### src/rtl/coefficient_loader.sv
// -----------------------------------------------------------------------------
// coefficient_loader
//
// Copies a set of four 16-bit coefficients from the host register block into
// a downstream FIR filter, one word at a time, using the filter's modwait
// busy signal as the acknowledge.
//
// Ports
//   clk             : system clock, all state changes on the rising edge
//   rst             : asynchronous, active-high reset
//   new_coeff_set   : host flag, 1 = four new coefficients are waiting
//   coeff_in        : host coefficient word at index coeff_sel
//   modwait         : FIR busy indication (acknowledge of a load request)
//   coeff_sel       : index (0..3) of the coefficient currently addressed
//   fir_coefficient : registered coefficient word presented to the FIR
//   load_coeff      : registered load request to the FIR
//   clear_new_coeff : one-cycle pulse asking the host to clear its flag
//   busy            : 1 while a load sequence is in progress
//   timeout_err     : 1 while parked in ERROR after a handshake timeout
//   state_dbg       : current FSM state, for debug and checker binding
//
// Handshake: load_coeff acts as "valid". It rises together with a stable
// fir_coefficient and stays high until the FIR raises modwait; modwait seen
// high while in LOAD is the only accepted acknowledge. The word is complete
// once modwait drops again. Each of these two waits is bounded to 15 cycles;
// exceeding either one parks the FSM in ERROR until the host drops its flag.
// -----------------------------------------------------------------------------
module coefficient_loader (
    input  logic        clk,
    input  logic        rst,
    input  logic        new_coeff_set,
    input  logic [15:0] coeff_in,
    input  logic        modwait,
    output logic [1:0]  coeff_sel,
    output logic [15:0] fir_coefficient,
    output logic        load_coeff,
    output logic        clear_new_coeff,
    output logic        busy,
    output logic        timeout_err,
    output logic [2:0]  state_dbg
);

    typedef enum logic [2:0] {
        IDLE      = 3'd0,
        SETUP     = 3'd1,
        LOAD      = 3'd2,
        WAIT_DONE = 3'd3,
        CLEAR     = 3'd4,
        ERROR     = 3'd5
    } state_t;

    // The timer holds 0 in the first cycle of LOAD/WAIT_DONE, so the value
    // 14 marks the 15th cycle; failing to exit there moves the timer to 15
    // and the FSM to ERROR.
    localparam logic [3:0] TIMER_LAST = 4'd14;

    state_t      state;
    logic [1:0]  idx;
    logic [3:0]  timer;

    assign coeff_sel = idx;
    assign state_dbg = state;

    // All outputs are registered alongside the state so each one is a clean
    // function of the state being entered.
    always_ff @(posedge clk or posedge rst) begin
        if (rst) begin
            state           <= IDLE;
            idx             <= 2'd0;
            timer           <= 4'd0;
            fir_coefficient <= 16'h0000;
            load_coeff      <= 1'b0;
            clear_new_coeff <= 1'b0;
            busy            <= 1'b0;
            timeout_err     <= 1'b0;
        end else begin
            case (state)
                IDLE: begin
                    // A busy FIR blocks the start of a new sequence.
                    if (new_coeff_set && !modwait) begin
                        state <= SETUP;
                        idx   <= 2'd0;
                        busy  <= 1'b1;
                    end
                end

                SETUP: begin
                    // modwait is deliberately ignored here.
                    fir_coefficient <= coeff_in;
                    state           <= LOAD;
                    load_coeff      <= 1'b1;
                    timer           <= 4'd0;
                end

                LOAD: begin
                    if (modwait) begin
                        state      <= WAIT_DONE;
                        load_coeff <= 1'b0;
                        timer      <= 4'd0;
                    end else if (timer == TIMER_LAST) begin
                        state       <= ERROR;
                        load_coeff  <= 1'b0;
                        busy        <= 1'b0;
                        timeout_err <= 1'b1;
                        timer       <= timer + 4'd1;
                    end else begin
                        timer <= timer + 4'd1;
                    end
                end

                WAIT_DONE: begin
                    if (!modwait) begin
                        // idx never wraps: the last word always ends in CLEAR.
                        if (idx == 2'd3) begin
                            state           <= CLEAR;
                            clear_new_coeff <= 1'b1;
                        end else begin
                            state <= SETUP;
                            idx   <= idx + 2'd1;
                        end
                    end else if (timer == TIMER_LAST) begin
                        state       <= ERROR;
                        busy        <= 1'b0;
                        timeout_err <= 1'b1;
                        timer       <= timer + 4'd1;
                    end else begin
                        timer <= timer + 4'd1;
                    end
                end

                CLEAR: begin
                    state           <= IDLE;
                    clear_new_coeff <= 1'b0;
                    busy            <= 1'b0;
                    idx             <= 2'd0;
                end

                ERROR: begin
                    // Stay parked until the host withdraws the request.
                    if (!new_coeff_set) begin
                        state       <= IDLE;
                        timeout_err <= 1'b0;
                        idx         <= 2'd0;
                    end
                end

                default: begin
                    state           <= IDLE;
                    idx             <= 2'd0;
                    timer           <= 4'd0;
                    load_coeff      <= 1'b0;
                    clear_new_coeff <= 1'b0;
                    busy            <= 1'b0;
                    timeout_err     <= 1'b0;
                end
            endcase
        end
    end

endmodule

### config.mk
export PLATFORM = ihp-sg13g2
export DESIGN_NAME = coefficient_loader
export DESIGN_NICKNAME = d
export VERILOG_FILES = /design/src/rtl/coefficient_loader.sv
export SDC_FILE = /design/constraint.sdc
export NUM_CORES = 1
export LEC_CHECK = 0
export BUFFER_PORTS_ARGS = -buffer_cell sg13g2_buf_2
export CAP_MARGIN = 20
export CELL_PAD_IN_SITES_DETAIL_PLACEMENT = 0
export CELL_PAD_IN_SITES_GLOBAL_PLACEMENT = 2
export CORE_MARGIN = 20
export CORE_UTILIZATION = 35
export CTS_CLUSTER_DIAMETER = 30
export DETAILED_ROUTE_END_ITERATION = 7
export MAX_ROUTING_LAYER = Metal4
export PLACE_DENSITY = 0.84
export SYNTH_ARGS = -nofsm -noshare
export SYNTH_HDL_FRONTEND = slang
export SYNTH_SLANG_ARGS = --single-unit
export TNS_END_PERCENT = 30
### constraint.sdc
create_clock -name clk -period 1.3 [get_ports clk]
set_clock_uncertainty 0.15 [all_clocks]
set_input_delay 0.195 -clock clk [delete_from_list [all_inputs] [get_ports clk]]
set_output_delay 0.195 -clock clk [all_outputs]
set_load 0.05 [all_outputs]
# Yosys cells after proc, flatten, opt, wreduce, memory -nomap -nowiden
# Cells that the tools add are included.
# op_classes
addsub	2
muxes	31
n_eq_ne	15
reduce_logical	16
bitwise	6
# ops
cell	count
3-bit 2-to-1 mux	6
3-bit case mux with 5 select lines	1
2-bit != test (second input constant)	7
1-bit 2-to-1 mux	12
4-bit case mux with 3 select lines	1
2-bit 2-to-1 mux	4
4-bit 2-to-1 mux	2
1-bit case mux with 4 select lines	2
2-bit case mux with 4 select lines	1
4-bit AND reduction	2
4-bit OR reduction	2
3-bit by 2-bit == test with 1-bit output (second input constant)	2
3-bit == test (second input constant)	2
1-bit NOT	6
2-bit AND reduction	3
3-bit OR reduction	2
5-bit AND reduction	1
4-bit by 1-bit adder with 4-bit output (second input constant)	1
4-bit == test (second input constant)	1
2-bit OR reduction	2
3-bit by 1-bit == test with 1-bit output (second input constant)	1
3-bit zero test	1
3-bit != test (second input constant)	1
1-bit case mux with 3 select lines	1
6 further kinds	6
# word_totals
wordCells	78
regBits	29

# Depth between registers and ports, before layout
# Gate-level depths: netlist of run 1.
# logic_depth
depth_word	4
ltp_mapped	6
ltp_nobuf	4

# Least setup slack after synthesis of run 1
# No wires, ideal clock.
# synth_timing
path_kind	register to register
from	register state[0] (netlist: state_dbg[0])
to	register fir_coefficient[0]
path_stages_with_launch	6
setup_time_ps	123
period_less_slack_ps	1306
required_time_ps	1027
setup_slack_ps	-6
arrival_ps	1033
path_buffers	2
path_cell_list	dfrbpq_1 -> nor2b_2 -> and2_1 -> buf_8 -> buf_8 -> mux2_1
# synth_via
elab_chain_len	1
# synth_rtl
element	line	rtl
start: declaration	57	state_t state;
start signal: assignment	68	state <= IDLE;
start signal: assignment	81	state <= SETUP;
start signal: assignment	90	state <= LOAD;
3-bit by 1-bit == test with 1-bit output	77	case (state)
end signal: assignment	89	fir_coefficient <= coeff_in;
end: declaration	35	output logic [15:0] fir_coefficient,
# No other way between the ends.
# A chain may end at the register's enable or synchronous reset.

# Worst setup path after layout of run 1
# layout_timing
from	register state[2] (netlist: state_dbg[2])
to	output state_dbg[2]
# layout_lines
element	line	rtl
end: declaration	40	output logic [2:0] state_dbg
# No word-level cell between the ends.

==> metrics, run 1 <==
P_int 2.80 mW; synth unique cells 27; hpwl dp 4.41 mm; initial antenna violation count 0; post-synth top area cell dfrbpq_1; relative slew slack 0.888; via count 1234; hold crit path type in2reg; DRT iter0 DRCs 35; DRC 0; Via density 5.74; die height 128 microns; Slew @ Worst Pin 280 ps; CP Launch Type flop; clock latency on the worst-skew pair 230 ps; max-fanout violation count 0; worst setup margin 125 ps; fraction of layout cells with a size suffix above 1 0.298; Ant. Diodes 0; first-pass GRT wire length 8.32 mm; max capacitance violation total 0; Die ar. 16300 sq um; drt pass-1 iters 4; setup TNS 0 ps; flops & latches, synth 29; Post-Syn Area 2700 sq um; PortBufs 44; routability congestion estimate 0.603; LEAKAGE 263 nW; CTS tree built; compound-gate portion of the synthesized area 0.104; Crit Path Class reg2out; Critical Path Sink Type output pin; Final ANT Viol Nets 0; number of global-route vias before repair 1307; Switching Share 0.354; combinational family with the most area after synthesis simple AND/OR/NAND/NOR gates; Critical Path AT 830 ps; cts bufs inserted 9; initial core utilization 0.371; # setup viols final 0; Comb pwr share 0.431; standard-cell rows 22; clk sinks 29; post-synthesis mux area share 0.143; synthesized area per cell 19.4 sq um; fraction of synthesized cell area in xor and xnor cells 0.00538; Slew Limit Fails 0; Critical Path RT 950 ps; status finished, final reports clean; CTS max path bufs 2; Mapped Nets 159; post-layout min period 1170 ps; CTS root buffer buf_4; top cells by area, synth dfrbpq_1 (53%), mux2_1 (13%), buf_8 (3.5%); H-Tree Depth 3; dpl cell area 3140 sq um; CP max FO 7; overall routing resource usage 0.0671; simple-gate area share of the yosys netlist 0.165; final period utilization 0.904; maximum clock frequency 0.851 GHz; power share of the sequential group 0.447; Worst VDD drop 12.1 mV; pwr dens 1280 nW/um^2; Core Area 7260 sq um; I/O pin count 45; Clock power frac 0.122; Net Sw Power 1.54 mW; Seq/Total Area, Yosys 0.527; tapcell count 0; Final Hold Viols 0; Place WS 158 ps; Nets 230; GRT Residual Overflow 0; largest net degree at the start of global routing 9; Yosys Warn Count 1; post-route cell area 3390 sq um; WL per Instance 26.2 microns; Syn Inst Count 139; Syn-to-layout area delta 25.8%; Post-Route WL 5.63 mm; post-synth top area share 0.527; Clock transition at path regs 40 ps; RSZ-0062 raised after global routing false; # fillers 424; Die Width 128 microns
layout by cell type, fill, tap and decap left out, drive strengths merged, types with 2 or more instances in the layout:
cell type and count:
nand2b 7, inv 9, nand2 8, or2 2, dfrbpq 29, buf 75
a21oi 8, mux2 21, nand3b 3, nor2b 7, nand4 2, a21o 4
dlygate4sd3 5, a22oi 2, nor3 3, and2 5, nor2 5, nand3 3
a221oi 3, o21ai 10
critical path, cell delays in order (launching register included):
cell and delay, ps:
dfrbpq_1 230, buf_1 180, buf_2 190
power groups by stage:
| stage | Clock [mW] | Combinational (mW) | Sequential, mW |
|---|---|---|---|
| floorplan | 0 | 0.871 | 2.49 |
| global placement | 0 | 1.84 | 1.94 |
| detailed placement | 0 | 1.86 | 1.95 |
| CTS | 0.539 | 1.87 | 1.94 |
| global route | 0.588 | 1.99 | 1.98 |
| finish | 0.529 | 1.87 | 1.94 |
Yosys cell counts:
master and number:
nor2_1 5, nand4_1 2, a22oi_1 2, mux2_1 19, nor4_1 1, xor2_1 1
nor3_1 3, inv_1 6, a21oi_1 8, a221oi_1 3, nor2b_2 2, buf_2 3
nand2_1 8, or2_1 1, a21o_1 4, nand3b_1 3, o21ai_1 10, nand2b_1 7
nand3_1 3, or3_1 1, and3_1 1, mux2_2 2, or2_2 1, nor2b_1 5
and2_1 5, buf_8 4, dfrbpq_1 29
cells by family (layout without fill, tap and decap cells):
kind of cell | Yosys count | after routing
XOR/XNOR | 1 | 1
buffers and inverters | 13 | 89
AO/OA/AOI/OAI | 27 | 27
AND/OR/NAND/NOR | 48 | 48
flip-flops | 29 | 29
multiplexers | 21 | 21
state kept, by name, summed over array words and instances, names as in the netlist:
register         cells
state_dbg            3
load_coeff           1
fir_coefficient     16
busy                 1
coeff_sel            2
timeout_err          1
timer                4
clear_new_coeff      1
path summary, 6_finish.rpt:
kind	cells after the start	end	start	slack, ps
max	2	state_dbg[2]	state_dbg[2]	130
min	2	fir_coefficient[5]	coeff_in[5]	8
max reg2reg	5	coeff_sel[0]	state_dbg[1]	180
min reg2reg	2	clear_new_coeff	clear_new_coeff	160
max in group asynchronous	3	fir_coefficient[14]	rst	530
min in group asynchronous	2	fir_coefficient[10]	rst	180
repair_timing:
action / CTS / global route
hold buffers: 0 / 5
gates resized for setup: 0 / 1
setup endpoints to repair: 0 / 1
endpoints found under the hold margin: 0 / 5
setup buffers: 0 / 0
layout make-up:
| cell class | count | area [sq um] | share of cell area |
|---|---|---|---|
| Clock buffer | 13 | 160 | 0.0470 |
| Clock inverter | 3 | 16.3 | 0.00481 |
| Inverter | 6 | 32.7 | 0.00962 |
| Multi-Input combinational cell | 97 | 1120 | 0.331 |
| Sequential cell | 29 | 1420 | 0.419 |
| Timing Repair Buffer | 67 | 640 | 0.189 |
routing by layer:
layer,wire length (microns),GRT usage,vias up
Metal5,0,-,-
Metal2,2780,0.117,540
Metal3,2690,0.0779,36
Metal1,-,-,658
Metal4,157,0.00263,0
through the flow:
stage	instances	hold WS [ps]	power [mW]	utilization
floorplan	139	156	3.36	-
global placement	194	140	3.78	0.432
detailed placement	194	147	3.82	0.432
CTS	210	2.76	4.36	0.456
global route	215	1.22	4.56	0.467
finish	215	8.46	4.34	0.467
Power figures use the tool's default switching activity.
==> run 2, diff against run 1 <==
--- a/config.mk
+++ b/config.mk
@@ -5,16 +5,17 @@
 export SDC_FILE = /design/constraint.sdc
 export NUM_CORES = 1
 export LEC_CHECK = 0
+export ABC_AREA = 1
 export BUFFER_PORTS_ARGS = -buffer_cell sg13g2_buf_2
 export CAP_MARGIN = 20
 export CELL_PAD_IN_SITES_DETAIL_PLACEMENT = 0
 export CELL_PAD_IN_SITES_GLOBAL_PLACEMENT = 2
 export CORE_MARGIN = 20
-export CORE_UTILIZATION = 35
+export CORE_UTILIZATION = 34
 export CTS_CLUSTER_DIAMETER = 30
 export DETAILED_ROUTE_END_ITERATION = 7
 export MAX_ROUTING_LAYER = Metal4
-export PLACE_DENSITY = 0.84
+export PLACE_DENSITY = 0.92
 export SYNTH_ARGS = -nofsm -noshare
 export SYNTH_HDL_FRONTEND = slang
 export SYNTH_SLANG_ARGS = --single-unit
==> metrics, run 2 <==
initial core utilization 0.358; Final Util 0.431; grt Metal4 use 0; I/O pin count 45; tapcell count 0; Largest register FFs 16; Slew @ Worst Pin 211 ps; synth cell count leaders dfrbpq_1 (29), nand2_1 (23), nor2_1 (17); Core Area 7220 sq um; Die ar. 16200 sq um; largest net degree at the start of global routing 9; number of gates resized after CTS 0; Final Hold Viols 0; routability congestion estimate 0.609; Worst VDD drop 13.3 mV; first-pass GRT wire length 7.42 mm; Syn Inst Count 144; dpl cell area 2970 sq um; clock latency on the worst-skew pair 220 ps; post-synth top area cell dfrbpq_1; relative slew slack 0.916; CP Buf/Inv Count 2; setup TNS 0 ps; CTS root buffer buf_4; Post-Syn Area 2580 sq um; synthesized area per cell 17.9 sq um; number of global-route vias before repair 1234; Reg area 1420 sq um; multi-input logic area 1010 sq um; Metal3 Use GR 0.0852; Placed Cells 192; most frequent standard cell in the layout excluding fill and tap cells buf_2; Post-Route WL 4.84 mm; GRT Residual Overflow 0; Critical Path Sink Type flop; Final Non-Filler Cells 204; hpwl dp 3.83 mm; Clock transition at path regs 40 ps; maximum clock frequency 0.836 GHz; clk sinks 29; CP Cell Sequence inv_4 > nor2_2 > nand2_2 > buf_2 > mux2_1; # fillers 450; fraction of synthesized cell area in xor and xnor cells 0.0169; final period utilization 0.920; standard-cell rows 22; post-synthesis mux area share 0.112; Seq/Total Area, Yosys 0.550; Mapped Nets 164; CP max FO 7; flops & latches, synth 29; post-synth top area share 0.550; die height 127 microns; Via density 5.45; Critical-path top delay cell dfrbpq_1; worst hold slack 22.1 ps; Final ANT Viol Nets 0; LEAKAGE 274 nW; post-route cell area 3120 sq um; DRT iter0 DRCs 27; Largest Register fir_coefficient; Crit Path Class reg2reg; Slew Limit Fails 0; overall routing resource usage 0.0602; status finished, final reports clean; top cells by area, synth dfrbpq_1 (55%), mux2_1 (11%), nand2_1 (6.5%); synth unique cells 20; Critical Path AT 1140 ps; simple-gate area share of the yosys netlist 0.206; top cell family by delay on the critical path simple AND/OR/NAND/NOR gates; H-Tree Depth 3; WL per Instance 23.7 microns; Critical Path RT 1240 ps; compound-gate portion of the synthesized area 0.0541; fraction of layout cells with a size suffix above 1 0.338; CP peak stage delay 270 ps; max capacitance violation total 0; Die Width 127 microns; max-fanout violation count 0; drt pass-1 iters 4; Metal2 usage 0.0872; total power 4.14 mW; RSZ-0062 raised after global routing false; most frequent cells in the layout buf_2 (47), dfrbpq_1 (29), nand2_1 (23); CP Launch Type flop; post-layout min period 1200 ps; DRC 0; Nets 223; CTS max path bufs 2; combinational family with the most area after synthesis simple AND/OR/NAND/NOR gates; cell with the most instances after synthesis dfrbpq_1; # setup viols final 0; via count 1111; Yosys Warn Count 1; CTS Hold Bufs 0; Place WS 122 ps; pwr dens 1330 nW/um^2; buffer count from post-CTS setup fixing 0; hold crit path type in2reg; predominant post-synthesis flop cell dfrbpq_1; initial antenna violation count 0; Syn-to-layout area delta 20.6%; cts bufs inserted 9; worst setup margin 104 ps; CTS tree built; Ant. Diodes 0; busiest grt layer Metal2; PortBufs 44
-- run 2: layout make-up --
class                           instances  area share
Inverter                               15      0.0285
Timing Repair Buffer                   50       0.146
Multi-Input combinational cell         98       0.322
Clock buffer                            9      0.0419
Sequential cell                        29       0.456
Clock inverter                          3     0.00524
-- run 2: worst paths after layout --
check / startpoint / slack [ps] / end / cells after the start
setup / recovery: state_dbg[0] / 100 / fir_coefficient[7] / 5
hold / removal: coeff_in[0] / 20 / fir_coefficient[0] / 2
setup reg to reg: state_dbg[0] / 100 / fir_coefficient[7] / 5
hold reg to reg: busy / 140 / busy / 2
max in group asynchronous: rst / 540 / fir_coefficient[1] / 3
min in group asynchronous: rst / 180 / load_coeff / 2
-- run 2: cells by family after synthesis --
| kind of cell | count (synthesis) |
|---|---|
| multiplexers | 16 |
| flip-flops | 29 |
| buffers and inverters | 17 |
| XOR/XNOR | 3 |
| AO/OA/AOI/OAI | 14 |
| AND/OR/NAND/NOR | 65 |
-- run 2: report_power, final --
part	total, mW	internal, mW	switching, mW
registers	1.90	1.75	0.158
clock network	0.476	0.259	0.216
logic	1.76	0.638	1.13
total	4.14	2.64	1.50
-- run 2: worst reg2reg max path: cells and delay by family (launching register included) --
kind	cells	stage delay, ps
buffers and inverters	2	210
DFF	1	270
muxes	1	150
and+or+nand+nor	2	290
-- run 2: metal layers --
| layer | vias to the layer above | routed length [microns] | part of all wire |
|---|---|---|---|
| Metal1 | 611 | - | - |
| Metal3 | 6 | 2660 | 0.55 |
| Metal2 | 494 | 2170 | 0.45 |
| Metal4 | 0 | 8 | 0.0017 |
| Metal5 | - | 0 | 0 |
